**config.mk**
```make
export PLATFORM = asap7
export DESIGN_NAME = spi_master_gen
export DESIGN_NICKNAME = d
export VERILOG_FILES = /design/src/rtl/spi_master_gen.sv
export SDC_FILE = /design/constraint.sdc
export NUM_CORES = 1
export LEC_CHECK = 0
export ABC_AREA = 0
export BUFFER_PORTS_ARGS = -buffer_cell BUFx2_ASAP7_75t_R
export CAP_MARGIN = 40
export CORE_ASPECT_RATIO = 0.6
export CORE_MARGIN = 3
export CORE_UTILIZATION = 52
export CORNER = BC
export DETAILED_ROUTE_END_ITERATION = 12
export PLACE_DENSITY = 0.73
export SYNTH_ARGS = -nofsm -noshare
export SYNTH_HDL_FRONTEND = slang
export SYNTH_SLANG_ARGS = --single-unit
```
**constraint.sdc**
```tcl
# times in ps, capacitances in fF
create_clock -name clk -period 530 [get_ports clk]
set_input_delay 106 -clock clk [delete_from_list [all_inputs] [get_ports clk]]
set_output_delay 106 -clock clk [all_outputs]
set_load 10 [all_outputs]
```
**src/rtl/spi_master_gen.sv**
```systemverilog
// Parametrised SPI master: valid/ready words in, SPI frames out on one of NUM_CS selects.
// Programmable SCLK divider, CPOL/CPHA and bit order; chip select is held across burst words.
module spi_master_gen #(
   parameter int DATA_W = 8,
   parameter int NUM_CS = 4,
   parameter int DIV_W  = 8,
   parameter int CS_W   = (NUM_CS > 1) ? $clog2(NUM_CS) : 1
) (
   input  logic              clk,
   input  logic              rst,
   input  logic [DIV_W-1:0]  cfg_div_i,
   input  logic              cfg_cpol_i,
   input  logic              cfg_cpha_i,
   input  logic              cfg_lsb_first_i,
   input  logic [CS_W-1:0]   cs_sel_i,
   input  logic [DATA_W-1:0] tx_data_i,
   input  logic              tx_last_i,
   input  logic              tx_valid_i,
   output logic              tx_ready_o,
   output logic [DATA_W-1:0] rx_data_o,
   output logic              rx_valid_o,
   output logic              busy_o,
   output logic              sclk_o,
   output logic              mosi_o,
   input  logic              miso_i,
   output logic [NUM_CS-1:0] cs_n_o
);

   localparam int EDGES = 2 * DATA_W;
   localparam int EW    = $clog2(EDGES + 1);

   typedef enum logic [2:0] {
      S_IDLE, S_SETUP, S_XFER, S_HOLD, S_GAP, S_WAIT
   } state_t;

   state_t              state_q;
   logic [DIV_W-1:0]    div_q;
   logic [DIV_W-1:0]    cnt_q;
   logic                cpha_q;
   logic                lsb_q;
   logic                last_q;
   logic [DATA_W-1:0]   tx_sh_q;
   logic [DATA_W-1:0]   rx_sh_q;
   logic [DATA_W-1:0]   rx_data_q;
   logic [EW-1:0]       edge_q;
   logic                sclk_q;
   logic                mosi_q;
   logic                rx_valid_q;
   logic [NUM_CS-1:0]   cs_n_q;

   logic                accept;
   logic                first_acc;
   logic                cpha_eff;
   logic                lsb_eff;
   logic [DIV_W-1:0]    div_eff;
   logic                first_bit_d;
   logic [DATA_W-1:0]   load_sh_d;
   logic                next_bit_d;
   logic [DATA_W-1:0]   tx_shift_d;
   logic [DATA_W-1:0]   rx_shift_d;
   logic                odd_edge;
   logic                last_edge;
   logic                cap_edge;
   logic                tick;
   logic [NUM_CS-1:0]   sel_dec;

   // One-hot select; an out-of-range index selects nothing.
   for (genvar gi = 0; gi < NUM_CS; gi++) begin : g_sel
      assign sel_dec[gi] = (32'(cs_sel_i) == gi);
   end

   assign tx_ready_o = !rst && ((state_q == S_IDLE) || (state_q == S_WAIT));
   assign busy_o     = (state_q != S_IDLE);
   assign rx_data_o  = rx_data_q;
   assign rx_valid_o = rx_valid_q;
   assign sclk_o     = sclk_q;
   assign mosi_o     = mosi_q;
   assign cs_n_o     = cs_n_q;

   always_comb begin
      accept      = tx_valid_i && tx_ready_o;
      // The first word of a frame takes its settings straight from the cfg inputs.
      first_acc   = (state_q == S_IDLE);
      cpha_eff    = first_acc ? cfg_cpha_i      : cpha_q;
      lsb_eff     = first_acc ? cfg_lsb_first_i : lsb_q;
      div_eff     = first_acc ? cfg_div_i       : div_q;
      first_bit_d = lsb_eff ? tx_data_i[0] : tx_data_i[DATA_W-1];
      if (cpha_eff) begin
         load_sh_d = tx_data_i;
      end else begin
         load_sh_d = lsb_eff ? (tx_data_i >> 1) : (tx_data_i << 1);
      end
      next_bit_d  = lsb_q ? tx_sh_q[0] : tx_sh_q[DATA_W-1];
      tx_shift_d  = lsb_q ? (tx_sh_q >> 1) : (tx_sh_q << 1);
      rx_shift_d  = lsb_q ? {miso_i, rx_sh_q[DATA_W-1:1]} : {rx_sh_q[DATA_W-2:0], miso_i};
      odd_edge    = ~edge_q[0];
      last_edge   = (edge_q == EW'(EDGES - 1));
      cap_edge    = odd_edge ^ cpha_q;
      tick        = (cnt_q == '0);
   end

   always_ff @(posedge clk or posedge rst) begin
      if (rst) begin
         state_q    <= S_IDLE;
         div_q      <= '0;
         cnt_q      <= '0;
         cpha_q     <= 1'b0;
         lsb_q      <= 1'b0;
         last_q     <= 1'b0;
         tx_sh_q    <= '0;
         rx_sh_q    <= '0;
         rx_data_q  <= '0;
         edge_q     <= '0;
         sclk_q     <= 1'b0;
         mosi_q     <= 1'b0;
         rx_valid_q <= 1'b0;
         cs_n_q     <= '1;
      end else begin
         rx_valid_q <= 1'b0;
         case (state_q)
            S_IDLE: begin
               sclk_q <= cfg_cpol_i;
               mosi_q <= 1'b0;
               cs_n_q <= '1;
               if (accept) begin
                  div_q  <= cfg_div_i;
                  cpha_q <= cfg_cpha_i;
                  lsb_q  <= cfg_lsb_first_i;
                  cs_n_q <= ~sel_dec;
               end
            end
            S_SETUP: begin
               if (tick) begin
                  state_q <= S_XFER;
                  cnt_q   <= div_q;
               end else begin
                  cnt_q <= cnt_q - DIV_W'(1);
               end
            end
            S_XFER: begin
               if (tick) begin
                  cnt_q  <= div_q;
                  sclk_q <= ~sclk_q;
                  edge_q <= edge_q + EW'(1);
                  if (cap_edge) begin
                     rx_sh_q <= rx_shift_d;
                  end else if (!last_edge) begin
                     mosi_q  <= next_bit_d;
                     tx_sh_q <= tx_shift_d;
                  end
                  if (last_edge) begin
                     rx_valid_q <= 1'b1;
                     rx_data_q  <= cap_edge ? rx_shift_d : rx_sh_q;
                     state_q    <= last_q ? S_HOLD : S_WAIT;
                  end
               end else begin
                  cnt_q <= cnt_q - DIV_W'(1);
               end
            end
            S_HOLD: begin
               if (tick) begin
                  state_q <= S_GAP;
                  cs_n_q  <= '1;
                  cnt_q   <= div_q;
               end else begin
                  cnt_q <= cnt_q - DIV_W'(1);
               end
            end
            S_GAP: begin
               if (tick) begin
                  state_q <= S_IDLE;
               end else begin
                  cnt_q <= cnt_q - DIV_W'(1);
               end
            end
            S_WAIT: begin
               // sclk already rests at cpol after the final edge; nothing toggles here.
            end
            default: state_q <= S_IDLE;
         endcase

         if (accept) begin
            state_q <= S_SETUP;
            cnt_q   <= div_eff;
            edge_q  <= '0;
            last_q  <= tx_last_i;
            tx_sh_q <= load_sh_d;
            if (!cpha_eff) begin
               mosi_q <= first_bit_d;
            end
         end
      end
   end

endmodule

```
==> flow_summary.json, run 1 <==
{
  "status": "completed",
  "crit_chain": "NAND3x1 -> BUFx2",
  "die_h_um": 14.0,
  "critPathBufInv": 1,
  "crit_family": "flip-flops",
  "n_antenna_cell": 0,
  "dieArea_um2": 269,
  "power.density_mw_per_mm2": 4500,
  "clk_path_buf_depth": 2,
  "post_synth_num_cell_types": 33,
  "yosysSeqAreaShare": 0.401,
  "grt_pass1_wl_mm": 1.73,
  "vias": 4019,
  "rsz0062_at_grt": "no",
  "place_ws_ps": 193,
  "cp_max_fo": 16,
  "finish.utilization": 0.625,
  "drc": 0,
  "dr.pass1.iters": 4,
  "drtIter0Drc": 115,
  "crit_slowest_cell": "DFFASRHQNx1",
  "htree_levels": 3,
  "tightest_slew_ps": 175,
  "relSlewSlack": 0.453,
  "drv_cap": 0,
  "postCtsSetupBuffers": 0,
  "clkLatencyLatePin_ps": 46,
  "worst_slack_ps": 188,
  "grt_max_degree": 43,
  "cp-start-kind": "flip-flop",
  "grt_pass1_vias": 3392,
  "io_buffer_count": 42,
  "ant_nets": 0,
  "report.final.slew_viol_count": 0,
  "stdcell_count": 553,
  "nNetsFinal": 518,
  "finalHoldViolCount": 0,
  "dpl.hpwl_um": 827,
  "cts_buffers": 9,
  "place.gp.congestion": 0.560,
  "crit_required_ps": 424,
  "dp.cells": 537,
  "min_period_ps": 342,
  "tns_ps": 0,
  "worst_setup_path_end_kind": "output pin",
  "viasPerCell": 7.27,
  "drive_above_1_share": 0.294,
  "grt_util_all_layers": 0.0498,
  "leakage_uw": 0.0368,
  "start_util": 0.548,
  "routedWlPerCell_um": 2.02,
  "yosysWarnings": 1,
  "pin_count": 43,
  "ys_ff_latch": 58,
  "netlist_instances": 404,
  "period_share": 0.646,
  "clock_skew_ps": 2.73,
  "areaGrowthSynthToFinish_pct": 14.1,
  "cts_tree": "built",
  "critPathArrivalTime_ps": 236,
  "hp-class": "flip-flop to flip-flop",
  "core_area_um2": 100,
  "worst-setup-path-type": "flip-flop to output pin",
  "clock.fmax_mhz": 2920,
  "clock_sinks": 58,
  "async_flop_share": 1.00,
  "critPathMaxStageDelay_ps": 75,
  "rows": 28,
  "synthFlopType": "DFFASRHQNx1",
  "overflow": 0,
  "detail_route.wirelength_mm": 1.12,
  "ir_drop_mv": 1.91,
  "setup_viol": 0,
  "syn-cell-area_um2": 54.8,
  "synth.avg_cell_area_um2": 0.136,
  "die_w_um": 19.3,
  "path_clk_slew_ps": 14,
  "cts_root_buf": "BUFx4",
  "holdBufCountCts": 0,
  "cts_resized": 0
}
per-layer routing:
metal / wire length [um] / part of all wire / vias to the layer above / track usage
M1: - / - / 1501 / -
M2: 505 / 0.45 / 2208 / 0.130
M3: 443 / 0.40 / 270 / 0.0768
M4: 120 / 0.11 / 40 / 0.0223
M5: 47 / 0.042 / 0 / 0.0166
M6: 0 / 0 / 0 / 0
M7: 0 / 0 / - / 0
registers in the layout, summed over array words and instances (netlist names):
signal	count
cnt_q	8
last_q	1
div_q	8
lsb_q	1
cpha_q	1
rx_data_o	8
mosi_o	1
state_q	3
tx_sh_q	8
rx_valid_o	1
edge_q	5
rx_sh_q	8
cs_n_o	4
sclk_o	1
worst reg2reg max path: cells and delay by family (launching register included):
family          cells  stage delay, ps
compound gates      2              57
flops               1              62
simple gates        4             192
power breakdown:
group / switching [uW] / internal [uW] / total (uW) / leakage, uW
Clock: 59.8 / 95.5 / 155 / 0.00169
Sequential: 0.142 / 109 / 109 / 0.00646
Combinational: 11.3 / 5.45 / 16.8 / 0.0286
Total: 71.3 / 210 / 281 / 0.0368
placed cells by master, fill, tap and decap left out, drive strengths merged:
cell,count
AND2,19
AND3,21
AND4,3
AND5,2
AO21,40
AO22,2
AO221,6
AO32,3
AOI21,10
AOI211,5
AOI22,9
BUF,62
DFFASRHQN,58
INV,45
NAND2,58
NAND3,2
NOR2,9
NOR3,2
OA21,31
OA211,14
OA22,1
OA222,1
OAI21,7
OR2,3
OR3,7
OR4,8
TIEHI,58
XNOR2,7
XOR2,4
synth_stat cells, drive strengths merged, types with 6 or more instances:
master / number / area, um^2
OAI21: 7 / 0.816
AOI22: 9 / 1.31
OR3: 7 / 0.612
INV: 45 / 1.97
BUF: 26 / 2.19
OA21: 31 / 3.16
OR4: 8 / 0.816
AND3: 21 / 1.84
DFFASRHQN: 58 / 22.0
AND2: 19 / 1.66
NAND2: 58 / 5.13
AO21: 40 / 3.50
NOR2: 9 / 0.787
OA211: 14 / 1.63
XNOR2: 7 / 1.12
AOI21: 10 / 1.17
AO221: 6 / 0.875
per-stage QoR:
step	hold WS, ps	cell area [um^2]	power [uW]
2_1_floorplan	37.2	57.3	121
3_3_place_gp	38.5	60.0	128
3_5_place_dp	38.5	60.5	129
4_1_cts	38.8	62.5	283
5_1_grt	40.1	62.5	289
6_report	38.7	62.5	281
cell type report:
type / instances / area (um^2)
fill: 550 / 37.5
tap: 56 / 1.63
timing repair buffer: 46 / 3.70
multi-input combinational: 274 / 28.6
inverter: 45 / 1.98
clock buffer: 16 / 2.06
tie: 58 / 2.54
sequential: 58 / 22.0
cells by family (layout without fill, tap and decap cells):
logic type                Yosys count  in the layout  synth area share
AOI/OAI and AO/OA                 129            129             0.260
xor gates and xnor gates           11             11            0.0322
buffers and inverters              71            107            0.0758
DFF                                58             58             0.401
other                               1             58          0.000798
and+or+nand+nor                   134            134             0.230
final timing paths:
kind	startpoint	endpoint	slack, ps	cells after the start
setup / recovery	state_q[2]	busy_o	188	2
hold / removal	tx_sh_q[1]	tx_sh_q[1]	39	1
setup reg to reg	cnt_q[0]	cnt_q[4]	205	6
hold reg to reg	tx_sh_q[1]	tx_sh_q[1]	39	1
max in group asynchronous	rst	cs_n_o[3]	384	4
min in group asynchronous	rst	sclk_o	80	3
No activity file was read; power rests on OpenSTA's default activity.
==> inputs of run 2 (changes only) <==
--- a/config.mk
+++ b/config.mk
@@ -5,7 +5,7 @@
 export SDC_FILE = /design/constraint.sdc
 export NUM_CORES = 1
 export LEC_CHECK = 0
-export ABC_AREA = 0
+export ABC_AREA = 1
 export BUFFER_PORTS_ARGS = -buffer_cell BUFx2_ASAP7_75t_R
 export CAP_MARGIN = 40
 export CORE_ASPECT_RATIO = 0.6
==> constraint.sdc (replaced) <==
# times in ps, capacitances in fF
create_clock -name clk -period 330 [get_ports clk]
set_input_delay 66 -clock clk [delete_from_list [all_inputs] [get_ports clk]]
set_output_delay 66 -clock clk [all_outputs]
set_load 10 [all_outputs]
==> flow_summary.json, run 2 <==
{
  "cp-start-kind": "flip-flop",
  "holdBufCountCts": 0,
  "synthTopCellsByArea": "DFFASRHQNx1, NOR2x1, AO21x1, OAI21x1, NAND2x1",
  "netlist_instances": 514,
  "htree_levels": 3,
  "cts_tree": "built",
  "relSlewSlack": 0.662,
  "io_buffer_count": 42,
  "viasPerCell": 6.76,
  "crit_slowest_cell": "DFFASRHQNx1",
  "postCtsSetupBuffers": 0,
  "clkLatencyLatePin_ps": 47,
  "cts_buffers": 9,
  "crit_chain": "XNOR2x1 -> NAND3x2 -> INVx1 -> BUFx2",
  "worst_slack_ps": 55.2,
  "ant_nets": 0,
  "vias": 4587,
  "report.final.slew_viol_count": 0,
  "grt_util_all_layers": 0.0560,
  "n_antenna_cell": 0,
  "clock_skew_ps": 3.31,
  "core_area_um2": 120,
  "start_util": 0.539,
  "setup_viol": 0,
  "crit_start": "state_q[0]",
  "stdcell_count": 679,
  "detail_route.wirelength_mm": 1.35,
  "routedWlPerCell_um": 1.99,
  "pin_count": 43,
  "synthFlopType": "DFFASRHQNx1",
  "grt_pass1_vias": 4054,
  "dp.cells": 663,
  "place.gp.congestion": 0.555,
  "clk_path_buf_depth": 2,
  "synth.avg_cell_area_um2": 0.126,
  "synthTopCellsByCount": "NOR2x1, INVx1, DFFASRHQNx1",
  "postPlaceCellArea_um2": 70.6,
  "clock_sinks": 58,
  "async_flop_share": 1.00,
  "mostFrequentLayoutCells": "NOR2x1, INVx1, DFFASRHQNx1, TIEHIx1, AO21x1",
  "drc": 0,
  "rows": 31,
  "worst-setup-path-type": "flip-flop to output pin",
  "leakage_uw": 0.0365,
  "dpl.hpwl_mm": 1.07,
  "hp-class": "input pin to async pin",
  "cp_max_fo": 8,
  "min_period_ps": 275,
  "drive_above_1_share": 0.191,
  "die_h_um": 14.6,
  "die_w_um": 20.4,
  "synth.most_common_cell": "NOR2x1",
  "final_common_cell": "NOR2x1",
  "critPathArrivalTime_ps": 209,
  "path_clk_slew_ps": 16,
  "power.density_mw_per_mm2": 23400,
  "areaGrowthSynthToFinish_pct": 12.2,
  "dr.pass1.iters": 4,
  "cts_resized": 0,
  "drv_cap": 0,
  "critPathMaxStageDelay_ps": 71,
  "tns_ps": 0,
  "synth_top_area_cell": "DFFASRHQNx1",
  "finalHoldViolCount": 0,
  "ir_drop_mv": 6.68,
  "nNetsFinal": 638,
  "ys_ff_latch": 58,
  "fin_area_um2": 72.4,
  "nFillCells": 645,
  "syn-cell-area_um2": 64.5,
  "worst_setup_path_end_kind": "output pin",
  "overflow": 0,
  "place_ws_ps": 64.1,
  "crit_required_ps": 264,
  "synth_top_cell_area_share": 0.341,
  "cts_root_buf": "BUFx4",
  "clock.fmax_mhz": 3640,
  "yosysWarnings": 1,
  "tightest_slew_ps": 108,
  "period_share": 0.833,
  "yosysSeqAreaShare": 0.341,
  "rsz0062_at_grt": "no",
  "status": "completed",
  "dieArea_um2": 298,
  "drtIter0Drc": 89,
  "reg2reg_from": "state_q[2]",
  "grt_max_degree": 33,
  "grt_pass1_wl_mm": 2.14,
  "post_synth_num_cell_types": 32
}
## run 2: changes by cell type after synthesis, sizes merged, moves of 6 or more
cell   before  now
AND3       21    4
AO21       40   57
OAI21       7   41
OA21       31    8
NAND3       2   12
OR3         7    0
NOR2        9  107
AOI22       9    0
AOI21      10   34
AO221       6    0
INV        45   76
OA211      14    0
BUF        26   20
## run 2: cell type report
| class | count | area [um^2] | area share |
|---|---|---|---|
| multi-input combinational | 359 | 37.0 | 0.511 |
| sequential | 58 | 22.0 | 0.304 |
| timing repair buffer | 50 | 3.76 | 0.0520 |
| inverter | 76 | 3.47 | 0.0479 |
| tie | 58 | 2.54 | 0.0350 |
| tap | 62 | 1.81 | 0.0250 |
| clock buffer | 13 | 1.57 | 0.0218 |
| clock inverter | 3 | 0.248 | 0.00342 |
## run 2: stage by stage
stage	hold WS (ps)	total power, uW	util
2_1_floorplan	38.0	1390	-
3_3_place_gp	39.9	1450	0.589
3_5_place_dp	40.3	1460	0.589
4_1_cts	30.0	1690	0.604
5_1_grt	30.8	1750	0.604
6_report	32.1	1690	0.604
## run 2: worst paths after layout
kind                         endpoint  slack, ps  cells after the start
min in group clk               last_q         33                      2
max in group asynchronous   cs_n_o[0]        213                      3
max reg2reg                  cnt_q[7]         64                      7
min                        rx_sh_q[2]         32                      2
max                        tx_ready_o         55                      4
min reg2reg                 edge_q[2]         41                      1
## run 2: cell families (layout without fill, tap and decap cells)
group,after synthesis,after routing,share of synthesized area
buf+inv,96,142,0.0852
other cells,1,58,0.000678
compound gates,141,141,0.228
simple gates,210,210,0.325
xor+xnor,8,8,0.0201
flops,58,58,0.341
## run 2: power by group
| part | leakage (uW) | switching, uW | internal [uW] | total (uW) |
|---|---|---|---|---|
| logic | 0.0287 | 678 | 363 | 1040 |
| registers | 0.00633 | 87.7 | 336 | 423 |
| clock network | 0.00144 | 106 | 121 | 227 |
| total | 0.0365 | 872 | 820 | 1690 |
## run 2: per-layer routing
metal / up-vias / global-route usage / wire length, um
M1: 1764 / - / -
M2: 2507 / 0.140 / 570
M3: 287 / 0.0894 / 542
M4: 29 / 0.0368 / 214
M5: 0 / 0.0100 / 26
M6: 0 / 0 / 0
M7: - / 0 / 0
## run 2: critical path, delay by kind of cell, from the launching register on
kind | cells | cell delay (ps)
flip-flops | 1 | 71
buffers and inverters | 2 | 39
XOR/XNOR | 1 | 30
AND/OR/NAND/NOR | 1 | 21
==> inputs of run 3 (changes only) <==
==> constraint.sdc (replaced) <==
# times in ps, capacitances in fF
create_clock -name clk -period 255 [get_ports clk]
set_input_delay 51 -clock clk [delete_from_list [all_inputs] [get_ports clk]]
set_output_delay 51 -clock clk [all_outputs]
set_load 10 [all_outputs]
==> flow_summary.json, run 3 (synthesized netlist as in run 2, its figures left out) <==
{
  "period_share": 0.932,
  "worst_setup_path_end_kind": "output pin",
  "htree_levels": 3,
  "status": "completed",
  "die_h_um": 14.6,
  "ant_nets": 0,
  "detail_route.wirelength_mm": 1.31,
  "cp_max_fo": 6,
  "grt_pass1_vias": 4041,
  "relSlewSlack": 0.705,
  "ir_drop_mv": 7.49,
  "holdBufCountCts": 0,
  "tns_ps": 0,
  "core_area_um2": 120,
  "dpl.hpwl_mm": 1.04,
  "nFillCells": 653,
  "crit_chain": "XNOR2x1 -> NAND3x2 -> INVx1 -> BUFx2",
  "critPathArrivalTime_ps": 187,
  "cp.depth": 4,
  "vias": 4518,
  "finalHoldViolCount": 0,
  "dieArea_um2": 298,
  "finish.utilization": 0.615,
  "hp-class": "input pin to flip-flop",
  "grt_pass1_wl_mm": 2.09,
  "cts_tree": "built",
  "clock_skew_ps": 3.70,
  "grt_util_all_layers": 0.0545,
  "clk_path_buf_depth": 2,
  "critPathBufInv": 2,
  "holdWs_ps": 15.4,
  "cts_resized": 0,
  "die_w_um": 20.4,
  "place.gp.congestion": 0.557,
  "grt_max_degree": 33,
  "place_ws_ps": 13.4,
  "worst-setup-path-type": "flip-flop to output pin",
  "crit_slowest_cell": "DFFASRHQNx1",
  "rsz0062_at_grt": "no",
  "min_period_ps": 238,
  "overflow": 0,
  "reg2reg_depth": 10,
  "dr.pass1.iters": 3,
  "io_buffer_count": 42,
  "final_common_cell": "NOR2x1",
  "report.final.slew_viol_count": 0,
  "hold_depth": 2,
  "nNetsFinal": 651,
  "pin_count": 43,
  "clkLatencyLatePin_ps": 48,
  "rows": 31,
  "power.density_mw_per_mm2": 30400,
  "n_antenna_cell": 0,
  "leakage_uw": 0.0379,
  "cts_buffers": 9,
  "clock_sinks": 58,
  "critPathMaxStageDelay_ps": 56,
  "viasPerCell": 6.53,
  "setup_viol": 0,
  "crit_family": "flip-flops",
  "crit_required_ps": 204,
  "routedWlPerCell_um": 1.90,
  "cp-start-kind": "flip-flop",
  "drive_above_1_share": 0.208,
  "drtIter0Drc": 47,
  "path_clk_slew_ps": 16,
  "tightest_slew_ps": 94.5,
  "clock.fmax_mhz": 4210,
  "worst_slack_ps": 17.3,
  "drc": 0,
  "start_util": 0.539,
  "areaGrowthSynthToFinish_pct": 14.2,
  "mostFrequentLayoutCells": "NOR2x1, INVx1, DFFASRHQNx1, TIEHIx1, AO21x1",
  "drv_cap": 0,
  "cts_root_buf": "BUFx4"
}
[run 3: cell types whose count changed in the layout (fill, tap and decap cells not counted), sizes merged]
cell,delta
BUF,+12
INV,+1
[run 3: cell type report]
class | instances | area [um^2] | share of cell area
Clock buffer | 12 | 1.56 | 0.0212
Clock inverter | 4 | 0.365 | 0.00495
Inverter | 76 | 3.48 | 0.0473
Multi-Input combinational cell | 359 | 37.0 | 0.502
Sequential cell | 58 | 22.0 | 0.298
Tap cell | 62 | 1.81 | 0.0245
Tie cell | 58 | 2.54 | 0.0344
Timing Repair Buffer | 63 | 4.96 | 0.0673
[run 3: path summary, 6_finish.rpt]
kind / endpoint / startpoint / slack [ps]
worst max-delay path: tx_ready_o / state_q[2] / 17
worst min-delay path: last_q / tx_last_i / 15
max in group asynchronous: cs_n_o[2] / rst / 173
worst min register to register: edge_q[2] / edge_q[2] / 40
worst max register to register: tx_sh_q[6] / state_q[0] / 19
min in group asynchronous: mosi_o / rst / 17
[run 3: worst register-to-register path: cells and delay by family (launching register included)]
kind,cells,stage delay [ps]
simple gates,6,85
buf+inv,3,73
flops,1,55
compound gates,1,9
[run 3: power breakdown]
group / switching (uW) / internal [uW] / total (uW)
logic: 893 / 501 / 1390
registers: 101 / 434 / 535
clock network: 145 / 164 / 309
total: 1140 / 1100 / 2240
[run 3: what timing repair did]
item                                   CTS  global route
setup endpoints to repair                1             0
setup buffers                            5             0
endpoints found under the hold margin    0             0
[run 3: metrics by stage]
step	power [uW]	instances	cell area [um^2]
global placement	1900	671	71.3
CTS	2240	692	73.7
floorplan	1800	571	67.1
finish	2240	692	73.7
global route	2320	692	73.7
detailed placement	1910	671	71.3
[run 3: per-layer routing]
layer  GRT usage  routed length (um)
M2         0.144                 579
M3        0.0822                 512
M4        0.0306                 193
M5        0.0118                  30
M6             0                   0
M7             0                   0
